[src/rtl/shared_adder_arbiter_pkg.sv]
// Shared constants and FSM encoding for the nibble-serial shared adder.
// Imported by the arbiter top and its testbench.
package shared_adder_arbiter_pkg;

  localparam int NIB_W = 4;

  typedef enum logic [1:0] {
    ST_IDLE = 2'd0,
    ST_ADD  = 2'd1,
    ST_DONE = 2'd2
  } state_e;

  // Width of the nibble index; at least one bit even for a single-nibble adder.
  function automatic int idx_bits(input int nib);
    return (nib > 1) ? $clog2(nib) : 1;
  endfunction

endpackage

[src/rtl/shared_adder_arbiter_adder.sv]
// Four-bit ripple adder used as the single shared nibble datapath.
// Built from per-bit full-adder equations.
module four_bit_adder (
  input  logic [3:0] i_a,
  input  logic [3:0] i_b,
  input  logic       i_cin,
  output logic [3:0] o_sum,
  output logic       o_cout
);

  logic [4:0] w_c;

  assign w_c[0] = i_cin;

  for (genvar g = 0; g < 4; g++) begin : g_bit
    assign o_sum[g]  = i_a[g] ^ i_b[g] ^ w_c[g];
    assign w_c[g+1]  = (i_a[g] & i_b[g]) | (w_c[g] & (i_a[g] ^ i_b[g]));
  end

  assign o_cout = w_c[4];

endmodule

[src/rtl/shared_adder_arbiter.sv]
// Two-requester round-robin arbiter in front of one nibble-serial adder.
// Handshake: reqN is a level held until doneN; the one-cycle doneN pulse is the only acknowledge.
module shared_adder_arbiter
  import shared_adder_arbiter_pkg::*;
#(
  parameter int WIDTH = 16
) (
  input  logic             clk,
  input  logic             rst_n,
  input  logic             req0,
  input  logic [WIDTH-1:0] opa0,
  input  logic [WIDTH-1:0] opb0,
  input  logic             cin0,
  input  logic             req1,
  input  logic [WIDTH-1:0] opa1,
  input  logic [WIDTH-1:0] opb1,
  input  logic             cin1,
  output logic             done0,
  output logic             done1,
  output logic [WIDTH-1:0] sum,
  output logic             cout,
  output logic             busy,
  output state_e           dbg_state
);

  localparam int NIB = WIDTH / NIB_W;
  localparam int IW  = idx_bits(NIB);
  localparam logic [IW-1:0] LAST_IDX = IW'(NIB - 1);

  state_e           r_state;
  logic [IW-1:0]    r_idx;
  logic             r_carry;
  logic             r_prio;
  logic             r_id;
  logic [WIDTH-1:0] r_opa;
  logic [WIDTH-1:0] r_opb;
  logic [WIDTH-1:0] r_res;

  logic             w_gnt_id;
  logic [3:0]       w_nib_a;
  logic [3:0]       w_nib_b;
  logic [3:0]       w_nib_s;
  logic             w_nib_c;
  logic [WIDTH-1:0] w_res_next;
  logic             w_last;

  // With both requests up, r_prio names the requester that was not served last.
  assign w_gnt_id = (req0 && req1) ? r_prio : req1;

  always_comb begin
    w_nib_a = r_opa[NIB_W*r_idx +: NIB_W];
    w_nib_b = r_opb[NIB_W*r_idx +: NIB_W];
  end

  four_bit_adder u_nib (
    .i_a    (w_nib_a),
    .i_b    (w_nib_b),
    .i_cin  (r_carry),
    .o_sum  (w_nib_s),
    .o_cout (w_nib_c)
  );

  always_comb begin
    w_res_next = r_res;
    w_res_next[NIB_W*r_idx +: NIB_W] = w_nib_s;
  end

  assign w_last    = (r_idx == LAST_IDX);
  assign busy      = (r_state != ST_IDLE);
  assign dbg_state = r_state;

  always_ff @(posedge clk or negedge rst_n) begin
    if (!rst_n) begin
      r_state <= ST_IDLE;
      r_idx   <= '0;
      r_carry <= 1'b0;
      r_prio  <= 1'b0;
      r_id    <= 1'b0;
      r_opa   <= '0;
      r_opb   <= '0;
      r_res   <= '0;
      sum     <= '0;
      cout    <= 1'b0;
      done0   <= 1'b0;
      done1   <= 1'b0;
    end else begin
      done0 <= 1'b0;
      done1 <= 1'b0;
      case (r_state)
        ST_IDLE: begin
          if (req0 || req1) begin
            r_id    <= w_gnt_id;
            r_prio  <= ~w_gnt_id;
            r_opa   <= w_gnt_id ? opa1 : opa0;
            r_opb   <= w_gnt_id ? opb1 : opb0;
            // The carry register doubles as the nibble-0 carry-in.
            r_carry <= w_gnt_id ? cin1 : cin0;
            r_idx   <= '0;
            r_state <= ST_ADD;
          end
        end
        ST_ADD: begin
          r_res   <= w_res_next;
          r_carry <= w_nib_c;
          r_idx   <= r_idx + 1'b1;
          if (w_last) begin
            sum     <= w_res_next;
            cout    <= w_nib_c;
            done0   <= ~r_id;
            done1   <= r_id;
            r_state <= ST_DONE;
          end
        end
        ST_DONE: r_state <= ST_IDLE;
        default: r_state <= ST_IDLE;
      endcase
    end
  end

endmodule
[config.mk]
export PLATFORM = ihp-sg13g2
export DESIGN_NAME = shared_adder_arbiter
export DESIGN_NICKNAME = d
export VERILOG_FILES = /design/src/rtl/shared_adder_arbiter_pkg.sv /design/src/rtl/shared_adder_arbiter_adder.sv /design/src/rtl/shared_adder_arbiter.sv
export SDC_FILE = /design/constraint.sdc
export NUM_CORES = 1
export LEC_CHECK = 0
export ABC_AREA = 1
export CAP_MARGIN = 20
export CORE_MARGIN = 20
export CORE_UTILIZATION = 55
export DETAILED_ROUTE_END_ITERATION = 6
export DONT_BUFFER_PORTS = 1
export PLACE_DENSITY = 0.74
export SETUP_SLACK_MARGIN = 0.15
export SYNTH_ARGS = -nofsm -noshare
export SYNTH_HDL_FRONTEND = slang
export SYNTH_SLANG_ARGS = --single-unit
[constraint.sdc]
create_clock -name clk -period 1.3 [get_ports clk]
set_input_delay 0.13 -clock clk [delete_from_list [all_inputs] [get_ports clk]]
set_output_delay 0.13 -clock clk [all_outputs]
set_load 0.005 [all_outputs]
==> results of run 1 <==
-- worst max path at each step --
stage / slack, ns / cells past startpoint / startpoint / to
after floorplan: 0.06 / 11 / r_idx[1] / r_res[10]
after global placement: -0.09 / 9 / r_idx[0] / sum[2]
after detailed placement: -0.15 / 10 / r_idx[0] / sum[2]
after CTS: -0.08 / 10 / r_idx[1] / sum[6]
after global routing: -0.26 / 11 / r_idx[1] / sum[2]
final: -0.19 / 9 / r_idx[1] / sum[10]
-- final cells by class --
cell class,count,share of cell area
Timing Repair Buffer,137,0.2035
Clock inverter,10,0.006468
Inverter,38,0.02544
Sequential cell,70,0.4082
Multi-Input combinational cell,284,0.3098
Clock buffer,17,0.04657
-- registers in the layout, summed over array words and instances (netlist names) --
name       flops
cout           1
dbg_state      2
done0          1
done1          1
r_carry        1
r_id           1
r_idx          2
r_opa         16
r_opb         16
r_prio         1
r_res         12
sum           16
-- routing by layer --
metal	routed length [µm]	vias up	share of wire
Metal1	-	1682	-
Metal5	1	-	0.000065
Metal3	6305	163	0.41
Metal2	8190	1605	0.53
Metal4	1005	2	0.065
-- metrics by stage --
| step | std cells | setup TNS (ns) | setup slack (ns) | area (µm²) |
|---|---|---|---|---|
| 2_1_floorplan | 412 | 0 | 0.05922 | 6280 |
| 3_3_place_gp | 449 | -1.018 | -0.08814 | 6572 |
| 3_5_place_dp | 449 | -1.875 | -0.1542 | 6572 |
| 4_1_cts | 546 | -0.8921 | -0.08484 | 8203 |
| 5_1_grt | 556 | -4.287 | -0.2550 | 8415 |
| 6_report | 556 | -2.295 | -0.1864 | 8415 |
-- kinds of logic after synthesis --
family,Yosys count
simple gates,199
xor+xnor,5
buf+inv,58
flops,70
compound gates,79
mux,1
-- timing repair --
| item | CTS | global route |
|---|---|---|
| gates resized for setup | 27 | 32 |
| setup buffers | 6 | 10 |
| setup endpoints to repair | 52 | 59 |
| cloned | 0 | 0 |
| pin swaps | 16 | 8 |
| hold endpoints to repair | 102 | 70 |
-- cells in the mapped netlist (all sizes together) --
cell	instances	area share
and2	2	0.0029
a21o	2	0.0041
o21ai	25	0.036
nand2	108	0.13
inv	38	0.033
nand3	37	0.054
a22oi	19	0.033
nor2	35	0.042
mux2	1	0.0029
a21oi	33	0.048
nor2b	10	0.015
buf	20	0.031
dfrbpq	70	0.55
nand2b	4	0.0058
xnor2	1	0.0023
nand4	3	0.0052
xor2	4	0.0093
==> impl_metrics.ini, run 1 <==
[clocking]
htreeDepth = 4
cts_hold_buffers = 64
clockBufferDepth = 2
cts_tree = built
numCtsBuffers = 17
insertion_delay_ns = 0.34
cts_num_sinks = 70
path_clk_slew_ns = 0.03
clockRootBuffer = buf_4

[worst_setup_path]
critPathSlowestCell = dfrbpq_2
required_ns = 1.51
crit_chain = nor2_2 > buf_2 > a22oi_1 > nand2_2 > xor2_1 > xor2_1 > buf_2 > a21oi_1 > a21oi_1
timing.rr.end = sum[10]
cp_top_family = XOR/XNOR gates
cp_slowest_stage_delay_ns = 0.23
worstSetupPathType = reg -> reg
path_buf_inv = 2
reg2reg_from = r_idx[1]
r2r_cells = 9
cp.arrival_ns = 1.70
r2r_setup_slack_ns = -0.19
cp-start-kind = flop
end_kind = flop
critPathMaxFanout = 7

[synth]
synth_cells = 412
syn_area_um2 = 6242
synth_compound_area_frac = 0.1214
ys_ff_latch = 70
synth_comb_area_leader = simple AND/OR/NAND/NOR gates
ys_seq_area_frac = 0.5495
syn_nets = 482
yosysWarnings = 1
synth_simple_gate_area_frac = 0.2509
avgSynthCellArea_um2 = 15.15
synth_xor_area_frac = 0.01163
muxShareOfSynthArea = 0.002907
ys_types = 22

[flow_run]
maxCapViolCount = 0

[floorplanning]
row_count = 27
taps = 0
die_area_um2 = 21470
die-height_um = 146.5
fp.dieW_um = 146.5
pin_count = 92
start_util = 0.5765
coreArea_um2 = 10830

[min_path]
worstHoldPathType = in -> async

[grt]
grt.busiest_layer = Metal2
grt_usage = 0.09749
antenna_found_initial = 0
grt_max_degree = 71
gr-total-overflow = 0
grt_util_metal4 = 0.003008
grt_pass1_vias = 3283
use_metal2 = 0.2639
grt_pass1_wl_um = 23090
metal3_usage = 0.1390

[sta]
relSlewSlack = 0.9140
final.period_utilization = 1.143
fanout_violations = 1
timing.final.ws_setup_ns = -0.1864
max_clock_freq_mhz = 672.8
timing.final.hold_violations = 70
finClkSkew_ns = 0.005880
setup_viol = 20
rsz0062_at_grt = yes
finalCriticalPeriod_ns = 1.486
slew_violations = 0
tightest_slew_ns = 0.2156
hold_ws_ns = -0.1034

[finish]
n_fill_cell = 417
area_growth_syn_to_layout_pct = 34.83
fin_util = 0.7773
multi_input_area_um2 = 2607
layout_commonest_cell = nand2_1
layout_common_cells = nand2_1 (89), dfrbpq_1 (67), dlygate4sd3_1 (64)
seq_area_um2 = 3435
final_nets = 618
final_layout_size_suffix_gt1_frac = 0.1691
num_antenna_cells = 0

[place]
port_buffers = 0
hpwl_um = 9569
gp_congestion = 0.5800

[detailed_routing]
drt-pass1-iter-count = 5
wire_per_inst_um = 27.88
viasPerCell = 6.209
wl_um = 15500
num_vias = 3452
drc = 0
ant_nets = 0
first_iter_violations = 260

[status]
status = finished, violations left
violations = negative hold slack, max-fanout violations, negative setup slack
Power of run 1 is not shown: default switching activity piles up to over one toggle a cycle in this logic, so the estimate is an artifact.
==> run 2, diff against run 1 <==
REMOVE_ABC_BUFFERS = 1   (was default)
==> run 2 against run 1 <==
  * Critical endpoint is now r_res[7]
  * Sequential share of layout area is 0.075 points higher
  * Die area unchanged
  * Critical path depth increased by 5
  * Maximum frequency rose by 2.7%
  * Non-clock buffer count grew 2
  * The run still ends with negative hold slack, max-fanout violations, negative setup slack unresolved
  * Hold slack worse by 0.00079 ns
  * Count of clock-buffer cells in the layout is the same
==> impl_metrics.ini, run 2 (synthesis gave the netlist of run 1 again) <==
[sta]
relSlewSlack = 0.9097
slew_violations = 0
fanout_violations = 1
setup_viol = 27
finalCriticalPeriod_ns = 1.448
final.period_utilization = 1.114
max_clock_freq_mhz = 690.8
tightest_slew_ns = 0.2264
tns_ns = -2.145
finClkSkew_ns = 0.005995
rsz0062_at_grt = yes
timing.final.hold_violations = 70
timing.final.ws_setup_ns = -0.1477
hold_ws_ns = -0.1041

[finish]
layout_common_cells = nand2_1 (97), dfrbpq_1 (68), dlygate4sd3_1 (64)
layout_commonest_cell = nand2_1
n_fill_cell = 408
reg_top3 = r_opa: 16 flops, r_opb: 16 flops, sum: 16 flops
area_growth_syn_to_layout_pct = 34.51
final_layout_size_suffix_gt1_frac = 0.1505
num_antenna_cells = 0
final_cells = 558
final_nets = 620
fin_util = 0.7754

[detailed_routing]
dr_wl_metal3_um = 6107
metal2Wirelength_um = 7937
viasPerCell = 6.118
wl_um = 15050
num_vias = 3414
drc = 0
drt-pass1-iter-count = 4
ant_nets = 0
wl_metal4_um = 999
wire_per_inst_um = 26.96
first_iter_violations = 242
routed.top_layer = Metal4

[worst_setup_path]
timing.rr.end = r_res[7]
required_ns = 1.52
r2r_cells = 14
critPathMaxFanout = 4
cp-startpoint = r_idx[1]
crit_end = r_res[7]
r2r_setup_slack_ns = -0.15
worstSetupPathType = reg -> reg
cp-start-kind = flop
reg2reg_from = r_idx[1]
cp.arrival_ns = 1.67
end_kind = flop

[clocking]
clockRootBuffer = buf_4
cts_hold_buffers = 64
clockBufferDepth = 2
path_clk_slew_ns = 0.03
insertion_delay_ns = 0.34
cts_tree = built
htreeDepth = 4
numCtsBuffers = 17
cts_num_sinks = 70

[grt]
grt_pass1_vias = 3359
antenna_found_initial = 0
gr-total-overflow = 0
grt_pass1_wl_um = 22880
grt_max_degree = 71
grt_usage = 0.09530

[floorplanning]
coreArea_um2 = 10830
die-height_um = 146.5
taps = 0
die_area_um2 = 21470
start_util = 0.5765
fp.dieW_um = 146.5
row_count = 27
pin_count = 92

[place]
port_buffers = 0
hpwl_um = 9185
gp_congestion = 0.5460
dp.cells = 457

[min_path]
worstHoldPathType = in -> async

[status]
violations = negative hold slack, max-fanout violations, negative setup slack
status = finished, violations left

[flow_run]
maxCapViolCount = 0
## run 2: per-stage QoR
| stage | setup slack (ns) | cell area (µm²) |
|---|---|---|
| 6_report | -0.1477 | 8395 |
| 5_1_grt | -0.2524 | 8395 |
| 4_1_cts | -0.06494 | 8268 |
| 3_5_place_dp | -0.1615 | 6604 |
| 3_3_place_gp | -0.1084 | 6604 |
| 2_1_floorplan | -0.5399 | 6051 |
## run 2: final cells by class
cell class                 instances  area (µm²)  area share
sequential                        70        3433      0.4089
multi-input combinational        284        2573      0.3065
clock inverter                    10       54.43    0.006484
timing repair buffer             139        1733      0.2064
clock buffer                      17       391.9     0.04668
inverter                          38       210.5     0.02507
## run 2: critical path: stages, from the launching register on
cell and delay (ns):
dfrbpq_2 0.23, buf_8 0.09, buf_8 0.07, nand3_1 0.11, nand2_2 0.08, nor2_2 0.05, nor2_2 0.06, a21oi_2 0.04
o21ai_1 0.14, nand2_1 0.11, nand3_1 0.07, buf_4 0.11, nand3_1 0.08, nand3_1 0.05, nand2_1 0.05
## run 2: metal layers
layer | GRT usage | up-vias
Metal2 | 0.2585 | 1583
Metal5 | 0 | -
Metal3 | 0.1369 | 146
Metal1 | - | 1685
Metal4 | 0.001074 | 0
## run 2: how the worst min path moves through the flow
stage               startpoint   endpoint  depth (start not counted)
CTS                      rst_n   r_opa[2]                          0
global route             rst_n   r_opa[2]                          0
floorplan                rst_n       cout                          0
global placement      opa0[13]  r_opa[13]                          2
finish                   rst_n   r_opa[2]                          0
detailed placement    opb0[10]  r_opb[10]                          2
## run 2: repair_timing
| action | CTS | global route |
|---|---|---|
| setup buffers | 7 | 3 |
| resized for setup | 22 | 28 |
| endpoints found under the setup margin | 38 | 59 |
| hold endpoints to repair | 102 | 70 |
| pin swaps | 6 | 16 |
| cloned | 0 | 0 |
Power of run 2 is left out for the same reason.
==> run 3, diff against run 2 <==
PLACE_DENSITY = 0.82   (was 0.74)
==> run 3 against run 2 <==
  * The run ends with max-fanout violations, negative setup slack unresolved
  * Clock skew fell by 0.0031 ns
  * Via count is 2.3% higher
  * Cell count decreased by 0.54%
  * Non-clock buffer count decreased by 3
  * Critical path type unchanged
  * Critical endpoint is now r_res[11]
  * Highest routed layer is now Metal5
==> impl_metrics.ini, run 3 (synthesis gave the netlist of run 1 again) <==
[status]
status = finished, violations left
violations = max-fanout violations, negative setup slack

[place]
placed_cell_area_um2 = 6519
dp.cells = 449
gp_congestion = 0.5514
hpwl_um = 9399
port_buffers = 0

[sta]
finClkSkew_ns = 0.002922
slew_violations = 0
fanout_violations = 3
finalCriticalPeriod_ns = 1.470
max_clock_freq_mhz = 680.3
tightest_slew_ns = 0.8012
timing.final.ws_setup_ns = -0.1699
rsz0062_at_grt = yes
relSlewSlack = 0.6805
final.period_utilization = 1.131
timing.final.hold_violations = 0
setup_viol = 27

[floorplanning]
taps = 0
coreArea_um2 = 10830
fp.dieW_um = 146.5
die-height_um = 146.5
row_count = 27
die_area_um2 = 21470
start_util = 0.5765
pin_count = 92

[finish]
area_growth_syn_to_layout_pct = 35.84
final_layout_size_suffix_gt1_frac = 0.1730
num_antenna_cells = 0
seq_area_um2 = 3433
layout_commonest_cell = nand2_1
final_area_um2 = 8479
reg_top3 = r_opa: 16 flops, r_opb: 16 flops, sum: 16 flops
multi_input_area_um2 = 2624
final_cells = 555
layout_common_cells = nand2_1 (93), dfrbpq_1 (68), dlygate4sd3_1 (66)
n_fill_cell = 373
final_nets = 617

[clocking]
cts_tree = built
cts_num_sinks = 70
path_clk_slew_ns = 0.03
numCtsBuffers = 17
clockRootBuffer = buf_4
insertion_delay_ns = 0.33
clockBufferDepth = 2
htreeDepth = 4

[power]
p_int_mw = 7.237
p_per_area_nw_per_um2 = 1270
power_frac_seq = 0.449
power_frac_clock = 0.143
power.switching_mw = 3.533
ir_drop_mv = 28.23
p_leak_nw = 235.3
p_sw_frac = 0.3280
power_frac_comb = 0.408

[detailed_routing]
first_iter_violations = 365
drt-pass1-iter-count = 5
viasPerCell = 6.295
ant_nets = 0
num_vias = 3494
drc = 0
wl_um = 15150
wire_per_inst_um = 27.29

[worst_setup_path]
cp-start-kind = flop
critPathMaxFanout = 7
worstSetupPathType = reg -> reg
end_kind = flop
required_ns = 1.51
cp.arrival_ns = 1.68

[grt]
antenna_found_initial = 0
grt_pass1_wl_um = 23150
grt_max_degree = 71
grt_usage = 0.09507
grt_pass1_vias = 3484
gr-total-overflow = 0

[min_path]
worstHoldPathType = in -> reg

[flow_run]
maxCapViolCount = 0
run 3: cell types whose count changed in the layout (fill, tap and decap cells not counted), sizes merged:
| cell | change |
|---|---|
| buf | -5 |
| dlygate4sd3 | +2 |
run 3: cell type report:
class | count | area share
Clock inverter | 10 | 0.006420
Sequential cell | 70 | 0.4049
Multi-Input combinational cell | 284 | 0.3094
Inverter | 38 | 0.02525
Clock buffer | 17 | 0.04622
Timing Repair Buffer | 136 | 0.2078
run 3: worst paths after layout:
| kind | from | endpoint | slack, ns | depth (start not counted) |
|---|---|---|---|---|
| min in group asynchronous | rst_n | r_res[0] | 0.46 | 2 |
| worst max register to register | r_idx[1] | r_res[11] | -0.17 | 14 |
| max in group asynchronous | rst_n | r_res[11] | 0.27 | 1 |
| worst max-delay path | r_idx[1] | r_res[11] | -0.17 | 14 |
| worst min register to register | r_id | done0 | 0.27 | 1 |
| worst min-delay path | cin1 | r_carry | 0.05 | 3 |
run 3: what timing repair did:
| action | in CTS | in global routing |
|---|---|---|
| endpoints found under the setup margin | 36 | 60 |
| gates resized for setup | 32 | 35 |
| hold buffers | 64 | 3 |
| setup buffers | 7 | 5 |
| hold endpoints to repair | 102 | 29 |
| pin swaps | 8 | 19 |
run 3: stage by stage:
step                hold slack (ns)  total power, mW  utilization  setup slack, ns  TNS [ns]
floorplan                    0.2270            6.781            -          -0.5399    -19.96
global placement             0.2455            7.839       0.6021         -0.09687    -1.038
detailed placement           0.2529            8.005       0.6021          -0.1673    -2.804
CTS                        -0.07450            10.17       0.7580         -0.07988   -0.9591
global route                0.03724            11.36       0.7831          -0.2669    -5.768
finish                      0.05189            10.77       0.7831          -0.1699    -3.366
run 3: critical path, stage by stage (launching register included):
cell	delay [ns]
dfrbpq_2	0.20
buf_8	0.08
nor2_2	0.15
nand2_2	0.10
nand2_2	0.04
nor2_2	0.05
nor2_2	0.07
a21oi_2	0.04
o21ai_1	0.16
nand2_1	0.13
nand2_2	0.06
nand2_2	0.07
nand3_1	0.05
nand3_1	0.09
nand2_1	0.05
run 3: power by group through the flow:
stage	clock, mW	sequential, mW	combinational, mW
after floorplan	0	4.70	2.08
after global placement	0	4.82	3.01
after detailed placement	0	4.84	3.17
after CTS	1.56	4.83	3.78
after global routing	1.65	4.92	4.80
final	1.54	4.84	4.39
run 3: metal layers:
metal / track usage / wire length, µm / vias to the layer above
Metal5: 0 / 68 / -
Metal4: 0.005801 / 1168 / 8
Metal1: - / - / 1676
Metal3: 0.1359 / 5960 / 212
Metal2: 0.2540 / 7950 / 1598
(Power assumes the default switching activity.)
